$ cat src/rtl/mips_pkg.sv
// ---------------------------------------------------------------------------
// mips_pkg
// Shared definitions for the multicycle MIPS control unit:
//   - 4-bit FSM state codes
//   - opcode and R-type funct field constants
//   - ALU control codes and the aluop encoding between FSM and ALU decoder
//   - ctrl_t bundle of per-state Moore outputs, plus a decode helper
// ---------------------------------------------------------------------------
package mips_pkg;

    // FSM state codes (12-15 unused, recovered to FETCH)
    localparam logic [3:0] S_FETCH    = 4'd0;
    localparam logic [3:0] S_DECODE   = 4'd1;
    localparam logic [3:0] S_MEMADR   = 4'd2;
    localparam logic [3:0] S_MEMRD    = 4'd3;
    localparam logic [3:0] S_MEMWB    = 4'd4;
    localparam logic [3:0] S_MEMWR    = 4'd5;
    localparam logic [3:0] S_EXECUTE  = 4'd6;
    localparam logic [3:0] S_ALUWB    = 4'd7;
    localparam logic [3:0] S_BRANCH   = 4'd8;
    localparam logic [3:0] S_ADDIEXEC = 4'd9;
    localparam logic [3:0] S_ADDIWB   = 4'd10;
    localparam logic [3:0] S_JUMP     = 4'd11;

    // Opcodes, instr[31:26]
    localparam logic [5:0] OP_RTYPE = 6'b000000;
    localparam logic [5:0] OP_LW    = 6'b100011;
    localparam logic [5:0] OP_SW    = 6'b101011;
    localparam logic [5:0] OP_BEQ   = 6'b000100;
    localparam logic [5:0] OP_ADDI  = 6'b001000;
    localparam logic [5:0] OP_J     = 6'b000010;
    localparam logic [5:0] OP_BNE   = 6'b000101;

    // R-type funct, instr[5:0]
    localparam logic [5:0] FUNCT_ADD = 6'b100000;
    localparam logic [5:0] FUNCT_SUB = 6'b100010;
    localparam logic [5:0] FUNCT_AND = 6'b100100;
    localparam logic [5:0] FUNCT_OR  = 6'b100101;
    localparam logic [5:0] FUNCT_SLT = 6'b101010;

    // ALU control codes
    localparam logic [2:0] ALU_AND = 3'b000;
    localparam logic [2:0] ALU_OR  = 3'b001;
    localparam logic [2:0] ALU_ADD = 3'b010;
    localparam logic [2:0] ALU_SUB = 3'b110;
    localparam logic [2:0] ALU_SLT = 3'b111;

    // aluop: FSM request to the ALU decoder
    localparam logic [1:0] ALUOP_ADD   = 2'b00;
    localparam logic [1:0] ALUOP_SUB   = 2'b01;
    localparam logic [1:0] ALUOP_FUNCT = 2'b10;
    localparam logic [1:0] ALUOP_RSVD  = 2'b11;

    // Raw per-state controls before pcen is formed and reset masking applied
    typedef struct packed {
        logic       iord;
        logic       memwrite;
        logic       irwrite;
        logic       regwrite;
        logic       regdst;
        logic       memtoreg;
        logic       alusrca;
        logic [1:0] alusrcb;
        logic [1:0] pcsrc;
        logic       pcwrite;
        logic       branch;
        logic [1:0] aluop;
    } ctrl_t;

    // Moore output table; unlisted fields and unused codes are all zero
    function automatic ctrl_t decode_state(input logic [3:0] s);
        ctrl_t c;
        c = '0;
        case (s)
            S_FETCH: begin
                c.alusrcb = 2'b01;
                c.irwrite = 1'b1;
                c.pcwrite = 1'b1;
            end
            S_DECODE:   c.alusrcb = 2'b11;
            S_MEMADR: begin
                c.alusrca = 1'b1;
                c.alusrcb = 2'b10;
            end
            S_MEMRD:    c.iord = 1'b1;
            S_MEMWB: begin
                c.memtoreg = 1'b1;
                c.regwrite = 1'b1;
            end
            S_MEMWR: begin
                c.iord     = 1'b1;
                c.memwrite = 1'b1;
            end
            S_EXECUTE: begin
                c.alusrca = 1'b1;
                c.aluop   = ALUOP_FUNCT;
            end
            S_ALUWB: begin
                c.regdst   = 1'b1;
                c.regwrite = 1'b1;
            end
            S_BRANCH: begin
                c.alusrca = 1'b1;
                c.aluop   = ALUOP_SUB;
                c.pcsrc   = 2'b01;
                c.branch  = 1'b1;
            end
            S_ADDIEXEC: begin
                c.alusrca = 1'b1;
                c.alusrcb = 2'b10;
            end
            S_ADDIWB:   c.regwrite = 1'b1;
            S_JUMP: begin
                c.pcsrc   = 2'b10;
                c.pcwrite = 1'b1;
            end
            default:    c = '0;
        endcase
        return c;
    endfunction

endpackage

$ cat src/rtl/mips_multicycle_control_if.sv
// ---------------------------------------------------------------------------
// mips_multicycle_control_if
// Bundle between the control unit and the datapath.
//   Datapath -> control : op, funct (from IR), zero (ALU Z flag)
//   Control -> datapath : mux selects, write enables, alucontrol, state
// Modports:
//   master - the control unit
//   slave  - the datapath (or a testbench standing in for it)
// ---------------------------------------------------------------------------
interface mips_multicycle_control_if;
    logic [5:0] op;
    logic [5:0] funct;
    logic       zero;
    logic       iord;
    logic       memwrite;
    logic       irwrite;
    logic       regwrite;
    logic       regdst;
    logic       memtoreg;
    logic       alusrca;
    logic [1:0] alusrcb;
    logic [1:0] pcsrc;
    logic       pcen;
    logic [2:0] alucontrol;
    logic [3:0] state;

    modport master (
        input  op, funct, zero,
        output iord, memwrite, irwrite, regwrite, regdst, memtoreg,
               alusrca, alusrcb, pcsrc, pcen, alucontrol, state
    );

    modport slave (
        output op, funct, zero,
        input  iord, memwrite, irwrite, regwrite, regdst, memtoreg,
               alusrca, alusrcb, pcsrc, pcen, alucontrol, state
    );
endinterface

$ cat src/rtl/mips_alu_decoder.sv
// ---------------------------------------------------------------------------
// mips_alu_decoder
// Purely combinational: (aluop, funct) -> 3-bit ALU control.
//   aluop_i      [1:0] request from the FSM
//   funct_i      [5:0] R-type function field
//   alucontrol_o [2:0] operation code to the ALU
// Unknown functs and the reserved aluop fall back to ADD.
// ---------------------------------------------------------------------------
module mips_alu_decoder
    import mips_pkg::*;
(
    input  logic [1:0] aluop_i,
    input  logic [5:0] funct_i,
    output logic [2:0] alucontrol_o
);

    always_comb begin
        alucontrol_o = ALU_ADD;
        case (aluop_i)
            ALUOP_ADD:  alucontrol_o = ALU_ADD;
            ALUOP_SUB:  alucontrol_o = ALU_SUB;
            ALUOP_FUNCT: begin
                case (funct_i)
                    FUNCT_ADD: alucontrol_o = ALU_ADD;
                    FUNCT_SUB: alucontrol_o = ALU_SUB;
                    FUNCT_AND: alucontrol_o = ALU_AND;
                    FUNCT_OR:  alucontrol_o = ALU_OR;
                    FUNCT_SLT: alucontrol_o = ALU_SLT;
                    default:   alucontrol_o = ALU_ADD;
                endcase
            end
            default:    alucontrol_o = ALU_ADD;
        endcase
    end

endmodule

$ cat src/rtl/mips_multicycle_control.sv
// ---------------------------------------------------------------------------
// mips_multicycle_control
// Moore FSM sequencing multicycle MIPS instructions (lw, sw, R-type, beq,
// addi, j; optionally bne) and driving every datapath select/enable.
// Ports:
//   clk    rising-edge clock
//   reset  synchronous, active-high; returns to FETCH from any state
//   bus    mips_multicycle_control_if.master (op/funct/zero in,
//          controls, alucontrol and debug state out)
// Outputs are decoded from the state register; pcen also looks at zero.
// While reset is high all outputs show FETCH values except that memwrite,
// irwrite, regwrite and pcen are held at 0. The debug state output always
// shows the state register itself.
// Optional feature: define MIPS_BNE_EN to add bne (op 000101), which reuses
// the BRANCH state with an inverted zero test. Without it, 000101 is illegal.
// ---------------------------------------------------------------------------
module mips_multicycle_control
    import mips_pkg::*;
#(
    parameter logic [3:0] RESET_STATE = 4'd0
)(
    input  logic                              clk,
    input  logic                              reset,
    mips_multicycle_control_if.master         bus
);

    logic [3:0] state_q;
    logic [3:0] state_d;
    logic [3:0] out_state;
    ctrl_t      ctrl;
    logic       bne_active;
    logic       branch_taken;

    // ---------------- next-state logic ----------------
    always_comb begin
        state_d = S_FETCH;
        case (state_q)
            S_FETCH:  state_d = S_DECODE;
            S_DECODE: begin
                case (bus.op)
                    OP_LW, OP_SW: state_d = S_MEMADR;
                    OP_RTYPE:     state_d = S_EXECUTE;
                    OP_BEQ:       state_d = S_BRANCH;
                    OP_ADDI:      state_d = S_ADDIEXEC;
                    OP_J:         state_d = S_JUMP;
`ifdef MIPS_BNE_EN
                    OP_BNE:       state_d = S_BRANCH;
`endif
                    default:      state_d = S_FETCH;
                endcase
            end
            // op is held stable by the datapath, so it still selects lw/sw here
            S_MEMADR:   state_d = (bus.op == OP_SW) ? S_MEMWR : S_MEMRD;
            S_MEMRD:    state_d = S_MEMWB;
            S_EXECUTE:  state_d = S_ALUWB;
            S_ADDIEXEC: state_d = S_ADDIWB;
            default:    state_d = S_FETCH;
        endcase
    end

    // ---------------- state register (and bne flag) ----------------
`ifdef MIPS_BNE_EN
    logic bne_q;

    always_ff @(posedge clk) begin
        if (reset) begin
            state_q <= RESET_STATE;
            bne_q   <= 1'b0;
        end else begin
            state_q <= state_d;
            if (state_d == S_FETCH)
                bne_q <= 1'b0;
            else if (state_q == S_DECODE)
                bne_q <= (bus.op == OP_BNE);
        end
    end

    assign bne_active = bne_q;
`else
    always_ff @(posedge clk) begin
        if (reset) begin
            state_q <= RESET_STATE;
        end else begin
            state_q <= state_d;
        end
    end

    assign bne_active = 1'b0;
`endif

    // ---------------- Moore output decode ----------------
    // Under reset the decode follows FETCH so selects are already settled
    // for the first fetch; the enables are masked below.
    assign out_state = reset ? S_FETCH : state_q;
    assign ctrl      = decode_state(out_state);

    // bne inverts the sense of the zero test for the same BRANCH state
    assign branch_taken = ctrl.branch & (bne_active ? ~bus.zero : bus.zero);

    assign bus.iord     = ctrl.iord;
    assign bus.memwrite = ctrl.memwrite & ~reset;
    assign bus.irwrite  = ctrl.irwrite  & ~reset;
    assign bus.regwrite = ctrl.regwrite & ~reset;
    assign bus.regdst   = ctrl.regdst;
    assign bus.memtoreg = ctrl.memtoreg;
    assign bus.alusrca  = ctrl.alusrca;
    assign bus.alusrcb  = ctrl.alusrcb;
    assign bus.pcsrc    = ctrl.pcsrc;
    assign bus.pcen     = (ctrl.pcwrite | branch_taken) & ~reset;
    assign bus.state    = state_q;

    mips_alu_decoder u_alu_dec (
        .aluop_i      (ctrl.aluop),
        .funct_i      (bus.funct),
        .alucontrol_o (bus.alucontrol)
    );

endmodule
$ cat src/flat_wrapper.sv
// flat-port wrapper written by rule: the top's interface ports become plain ports
module mips_multicycle_control_flat import mips_pkg::*;
#(
    parameter logic [3:0] RESET_STATE = 4'd0
)
  (clk, reset, bus_op, bus_funct, bus_zero, bus_iord, bus_memwrite, bus_irwrite, bus_regwrite, bus_regdst, bus_memtoreg, bus_alusrca, bus_alusrcb, bus_pcsrc, bus_pcen, bus_alucontrol, bus_state);
  mips_multicycle_control_if bus_i ();
  input  logic clk;
  input  logic reset;
  input wire logic [$bits(bus_i.op)-1:0] bus_op;
  input wire logic [$bits(bus_i.funct)-1:0] bus_funct;
  input wire logic [$bits(bus_i.zero)-1:0] bus_zero;
  output wire logic [$bits(bus_i.iord)-1:0] bus_iord;
  output wire logic [$bits(bus_i.memwrite)-1:0] bus_memwrite;
  output wire logic [$bits(bus_i.irwrite)-1:0] bus_irwrite;
  output wire logic [$bits(bus_i.regwrite)-1:0] bus_regwrite;
  output wire logic [$bits(bus_i.regdst)-1:0] bus_regdst;
  output wire logic [$bits(bus_i.memtoreg)-1:0] bus_memtoreg;
  output wire logic [$bits(bus_i.alusrca)-1:0] bus_alusrca;
  output wire logic [$bits(bus_i.alusrcb)-1:0] bus_alusrcb;
  output wire logic [$bits(bus_i.pcsrc)-1:0] bus_pcsrc;
  output wire logic [$bits(bus_i.pcen)-1:0] bus_pcen;
  output wire logic [$bits(bus_i.alucontrol)-1:0] bus_alucontrol;
  output wire logic [$bits(bus_i.state)-1:0] bus_state;
  assign bus_i.op = bus_op;
  assign bus_i.funct = bus_funct;
  assign bus_i.zero = bus_zero;
  assign bus_iord = bus_i.iord;
  assign bus_memwrite = bus_i.memwrite;
  assign bus_irwrite = bus_i.irwrite;
  assign bus_regwrite = bus_i.regwrite;
  assign bus_regdst = bus_i.regdst;
  assign bus_memtoreg = bus_i.memtoreg;
  assign bus_alusrca = bus_i.alusrca;
  assign bus_alusrcb = bus_i.alusrcb;
  assign bus_pcsrc = bus_i.pcsrc;
  assign bus_pcen = bus_i.pcen;
  assign bus_alucontrol = bus_i.alucontrol;
  assign bus_state = bus_i.state;
  mips_multicycle_control #(.RESET_STATE(RESET_STATE)) u_core (.clk(clk), .reset(reset), .bus(bus_i));
endmodule
$ cat config.mk
export PLATFORM = asap7
export DESIGN_NAME = mips_multicycle_control_flat
export DESIGN_NICKNAME = d
export VERILOG_FILES = /design/src/rtl/mips_pkg.sv /design/src/rtl/mips_multicycle_control_if.sv /design/src/rtl/mips_alu_decoder.sv /design/src/rtl/mips_multicycle_control.sv /design/src/flat_wrapper.sv
export SDC_FILE = /design/constraint.sdc
export NUM_CORES = 1
export LEC_CHECK = 0
export ABC_CLOCK_PERIOD_IN_PS = 480
export BUFFER_PORTS_ARGS = -buffer_cell BUFx4_ASAP7_75t_R
export CAP_MARGIN = 20
export CORE_MARGIN = 1.2
export CORE_UTILIZATION = 35
export CORNER = TC
export CTS_CLUSTER_SIZE = 8
export DETAILED_ROUTE_END_ITERATION = 10
export PLACE_DENSITY = 0.62
export SYNTH_ARGS = -nofsm -noshare
export SYNTH_HDL_FRONTEND = slang
export SYNTH_HIERARCHICAL = 1
export SYNTH_MINIMUM_KEEP_SIZE = 0
export SYNTH_SLANG_ARGS = --single-unit
$ cat constraint.sdc
# times in ps, capacitances in fF
create_clock -name clk -period 480 [get_ports clk]
set_clock_uncertainty 15 [all_clocks]
set_input_delay 24 -clock clk [delete_from_list [all_inputs] [get_ports clk]]
set_output_delay 24 -clock clk [all_outputs]
set_load 5 [all_outputs]
# After elaboration in Yosys (flattened, before gate mapping)
# Index checks and enable logic that the tools add are counted.
[word_totals] register_bits=4 in_bits=15 out_inout_bits=19 wordCells=62
[op_classes] n_eq_ne=27 muxes=18 n_bitwise=7 n_reduce_logical=9
[ops] op="6-bit == test, second input constant" n=6
[ops] op="4-bit case mux with 6 select lines" n=1
[ops] op="4-bit by 3-bit == test with 1-bit output, second input constant" n=5
[ops] op="4-bit == test, second input constant" n=5
[ops] op="4-bit case mux with 5 select lines" n=1
[ops] op="4-bit by 2-bit == test with 1-bit output, second input constant" n=4
[ops] op="3-bit case mux with 4 select lines" n=1
[ops] op="1-bit two-way mux" n=9
[ops] op="4-bit by 1-bit == test with 1-bit output, second input constant" n=2
[ops] op="4-bit zero test" n=2
[ops] op="2-bit case mux with 2 select lines" n=2
[ops] op="2-bit OR reduction" n=4
[ops] op="6-bit by 2-bit == test with 1-bit output, second input constant" n=1
[ops] op="6-bit by 3-bit == test with 1-bit output, second input constant" n=1
[ops] op="6-bit by 4-bit == test with 1-bit output, second input constant" n=1
[ops] op="6-bit zero test" n=1
[ops] op="2-bit case mux with 3 select lines" n=1
[ops] op="3-bit case mux with 2 select lines" n=1
[ops] op="1-bit bitwise AND" n=5
[ops] op="4-bit two-way mux" n=1
[ops] op="4-bit OR reduction" n=1
[ops] op="3-bit two-way mux" n=1
[ops] op="3-bit OR reduction" n=1
[ops] op="2-bit by 1-bit == test with 1-bit output, second input constant" n=1
[ops] op="3 further kinds" n=3

# Longest topological paths before layout
[depth] word_depth=6 depth_mapped=6 depth_no_buf=6

# Hierarchy
# Netlist, hierarchy kept.
[modules_own_cells] mod="mips_multicycle_control" n_inst=1 cells_each=75 area_per_inst_um2=8.442 seq_area_each_um2=1.166
[modules_own_cells] mod="mips_alu_decoder" n_inst=1 cells_each=15 area_per_inst_um2=1.137 seq_area_each_um2=0.000

# Least setup slack after synthesis
# Ideal clock, no wire load.
[synth_timing] kind="register -> output" startpoint="reg u_core.state_q[1], in the netlist u_core/bus.state[1]" endpoint="out bus_alucontrol[2]" arrival_ps=227.5 required_time_ps=441.0 slack_ps=213.5 path_stages_with_launch=7 n_path_buf=1 path_cell_list="DFFHQNx1 > BUFx6f > AND3x1 > AND3x4 > INVx1 > AND4x2 > AO32x2"
[synth_rtl] item="start: declaration" line_no="mips_multicycle_control.sv:27" text="logic [3:0] state_q;"
[synth_rtl] item="start signal: assignment" line_no="mips_multicycle_control.sv:84" text="state_q <= state_d;"
[synth_rtl] item="end: declaration" line_no="flat_wrapper.sv:23" text="output wire logic [$bits(bus_i.alucontrol)-1:0] bus_alucontrol;"

==> summary.md <==
| Metric | Value |
|---|---|
| Syn Nets | `between 100 and 150` |
| Storage element area | `between 1 and 1.5 um^2` |
| Power share of the combinational group | `42.6%` |
| Max FFs per register | `4` |
| Most common cell after layout, fill and taps aside | `BUFx4` |
| Fin crit share | `between 70% and 80%` |
| Critical Path Sink Type | `primary output` |
| First-pass GRT wire length | `365 um` |
| Die area | `between 50 and 60 um^2` |
| Commonest cells after routing, fill and taps aside | `33 x BUFx4, 12 x INVx1` |
| Mapped cell area | `around 9.6 um^2` |
| Sw power | `between 0.00001 and 0.000015 W` |
| Reg clk slew, reported paths | `approximately 11 ps` |
| IO Pins | `34` |
| Post-layout min period | `347 ps` |
| Sequential fraction of design power | `between 30% and 40%` |
| RSZ-0062 raised after global routing | `no` |
| Placed Cells | `~150` |
| CTS buffer count | `3` |
| Max Clock Freq | `2880 MHz` |
| Hpwl dp | `~190 um` |
| Fillers | `roughly 170` |
| GPL Wtd Cong | `between 0.4 and 0.5` |
| Flops & latches, synth | `4` |
| Detail Route Antenna Nets | `0` |
| Initial core utilization | `a little under two fifths` |
| Syn avg cell area | `0.106 um^2` |
| Cts repair resizes | `0` |
| # clock sinks | `4` |
| Setup crit start kind | `flip-flop` |
| Rel. slew slack | `about 66%` |
| # rows | `18` |
| TritonCTS clock tree | `done` |
| R2r setup slk | `around 220 ps` |
| Status | `finished, final reports clean` |
| RR Startpoint | `u_core/bus.state[3]` |
| Die Width | `7.63 um` |
| Count of final hold-check violations | `0` |
| DRT M2 WL | `~86 um` |
| Cell count after synthesis | `90` |
| Sw Ratio | `a little over a third` |
| CP max FO | `8` |
| Netlist cell types | `32` |
| Max cap viols | `0` |
| DR vias/cell | `roughly 5.6` |
| Final Instance Area | `roughly 13 um^2` |
| Crit path capture | `bus_alucontrol[2]` |
| Maximum vdd drop | `roughly 1.3 mV` |
| DR top layer | `M5` |
| WL final | `roughly 220 um` |
| Synth top area cells | `DFFHQNx1 12%, BUFx6f 6.1%, AND2x2 5.5%` |
| Final Max Slew Viols | `0` |
| H-tree depth | `1` |
| Number of global-route vias before repair | `914` |
| Hold WS | `15.7 ps` |
| Core Area | `25.2 um^2` |
| Nets | `~140` |
| Hold buffer count at CTS | `0` |
| Clock latency on the worst-skew pair | `roughly 35 ps` |
| Area of the multi-input gates | `about 6.6 um^2` |
| Register-to-Register Path Depth | `4` |
| Post-CTS Setup Bufs | `0` |
| DR WL M3 | `around 110 um` |
| CTS Root Cell | `BUFx2` |
| P&R area growth vs syn | `39.3%` |
| DR DRC count | `0` |
| Crit path kind | `flip-flop to primary output` |
| DR vias | `865` |
| Clock group share of total power | `26.9%` |
| Share of cells above drive strength 1 | `55.9%` |
| Die span in y | `about 7.6 um` |
| Setup TNS Final | `0 ps` |
| Port Buffer Count | `33` |
| Wire length per cell | `roughly 1.4 um` |
| Post-DP Area | `~13 um^2` |
| Worst Tran Pin Value | `~110 ps` |
| Largest net degree at the start of global routing | `13` |
| CP required | `about 440 ps` |
| Ys Warns | `34` |
| Async set-reset flop share out of synthesis | `0%` |
| GRT Util Overall | `4.62%` |
| Post-synth top area cell | `DFFHQNx1` |
| ANT cells | `0` |
| Final setup viols | `0` |
| CP Launch Point | `u_core/bus.state[2]` |
| Pint | `0.0000254 W` |
| Ys flop type | `DFFHQNx1` |
| WL M4 | `between 10 and 15 um` |
| Clock buffer depth | `2` |
| 1st-iter DRT viols | `17` |
| DRT Pass-1 Iters | `3` |
| Reg-to-reg endpoint | `u_core/bus.state[1]` |
| Hold Path Class | `primary input to flip-flop` |
| Pleak | `about 14 nW` |
| Non-Filler Instances | `about 150` |
| Data arrival, critical path | `between 300 and 400 ps` |
| Global route total overflow | `0` |
| Synth top area share | `12.2%` |
| Register area share after synthesis | `12.2%` |
| PwrDens | `2920 nW/um^2` |
[cell type report]
class | count | share of cell area (%)
flip-flops and latches | 4 | 8.74
well taps | 36 | 7.87
multi-input cells | 60 | 49.3
repair buffers | 33 | 25.2
inverters | 18 | 7.21
clock buffers | 3 | 1.64
[per-stage QoR]
stage / total power, W / worst slack (ps) / util (%)
global placement: 0.0000288 / 174 / 52.1
floorplan: 0.0000229 / 214 / -
detailed placement: 0.0000288 / 170 / 52.1
CTS: 0.0000392 / 133 / 53.0
global route: 0.0000406 / 122 / 53.0
finish: 0.0000390 / 133 / 53.0
[worst max-delay path: stages, from the launching register on]
cell and delay [ps]:
DFFHQNx1 90, INVx6 25, AND4x2 39, AND2x2 23, AND4x2 37, AO32x2 29
BUFx4 29
[logic make-up after synthesis]
kind of cell	Yosys count	synth area share, %
simple gates	41	43.8
xor+xnor	1	1.83
flops	4	12.2
buf+inv	26	19.2
compound gates	18	23.0
[worst min-delay path by stage]
stage | start | to | slack [ps] | depth (start not counted)
2_1_floorplan | reset | u_core/bus.state[0] | 23 | 2
3_3_place_gp | reset | u_core/bus.state[0] | 54 | 3
3_5_place_dp | reset | u_core/bus.state[0] | 53 | 3
4_1_cts | reset | u_core/bus.state[0] | 15 | 3
5_1_grt | reset | u_core/bus.state[0] | 16 | 3
6_report | reset | u_core/bus.state[0] | 16 | 3
[power by group through the flow]
stage / logic [W] / registers, W / clock network (W)
after detailed placement: 0.0000167 / 0.0000121 / 0
after CTS: 0.0000167 / 0.0000119 / 0.0000105
after global placement: 0.0000167 / 0.0000121 / 0
after global routing: 0.0000174 / 0.0000120 / 0.0000111
final: 0.0000166 / 0.0000119 / 0.0000105
after floorplan: 0.0000119 / 0.0000110 / 0
[per-layer routing]
| metal | vias up | global-route usage, % |
|---|---|---|
| M5 | 0 | 2.10 |
| M1 | 369 | - |
| M6 | 0 | 0 |
| M7 | - | 0 |
| M3 | 43 | 10.3 |
| M4 | 20 | 1.34 |
| M2 | 433 | 8.63 |
[cell usage after synthesis (3+ instances only)]
| library cell | number |
|---|---|
| INVx1 | 12 |
| BUFx2 | 4 |
| NAND2x1 | 6 |
| INVx2 | 4 |
| BUFx6f | 4 |
| AO21x1 | 6 |
| AND4x1 | 4 |
| AND3x1 | 6 |
| DFFHQNx1 | 4 |
| AND4x2 | 4 |
| OA21x2 | 3 |
| AND2x2 | 6 |
| OR4x1 | 3 |
Power figures use the tool's default switching activity.
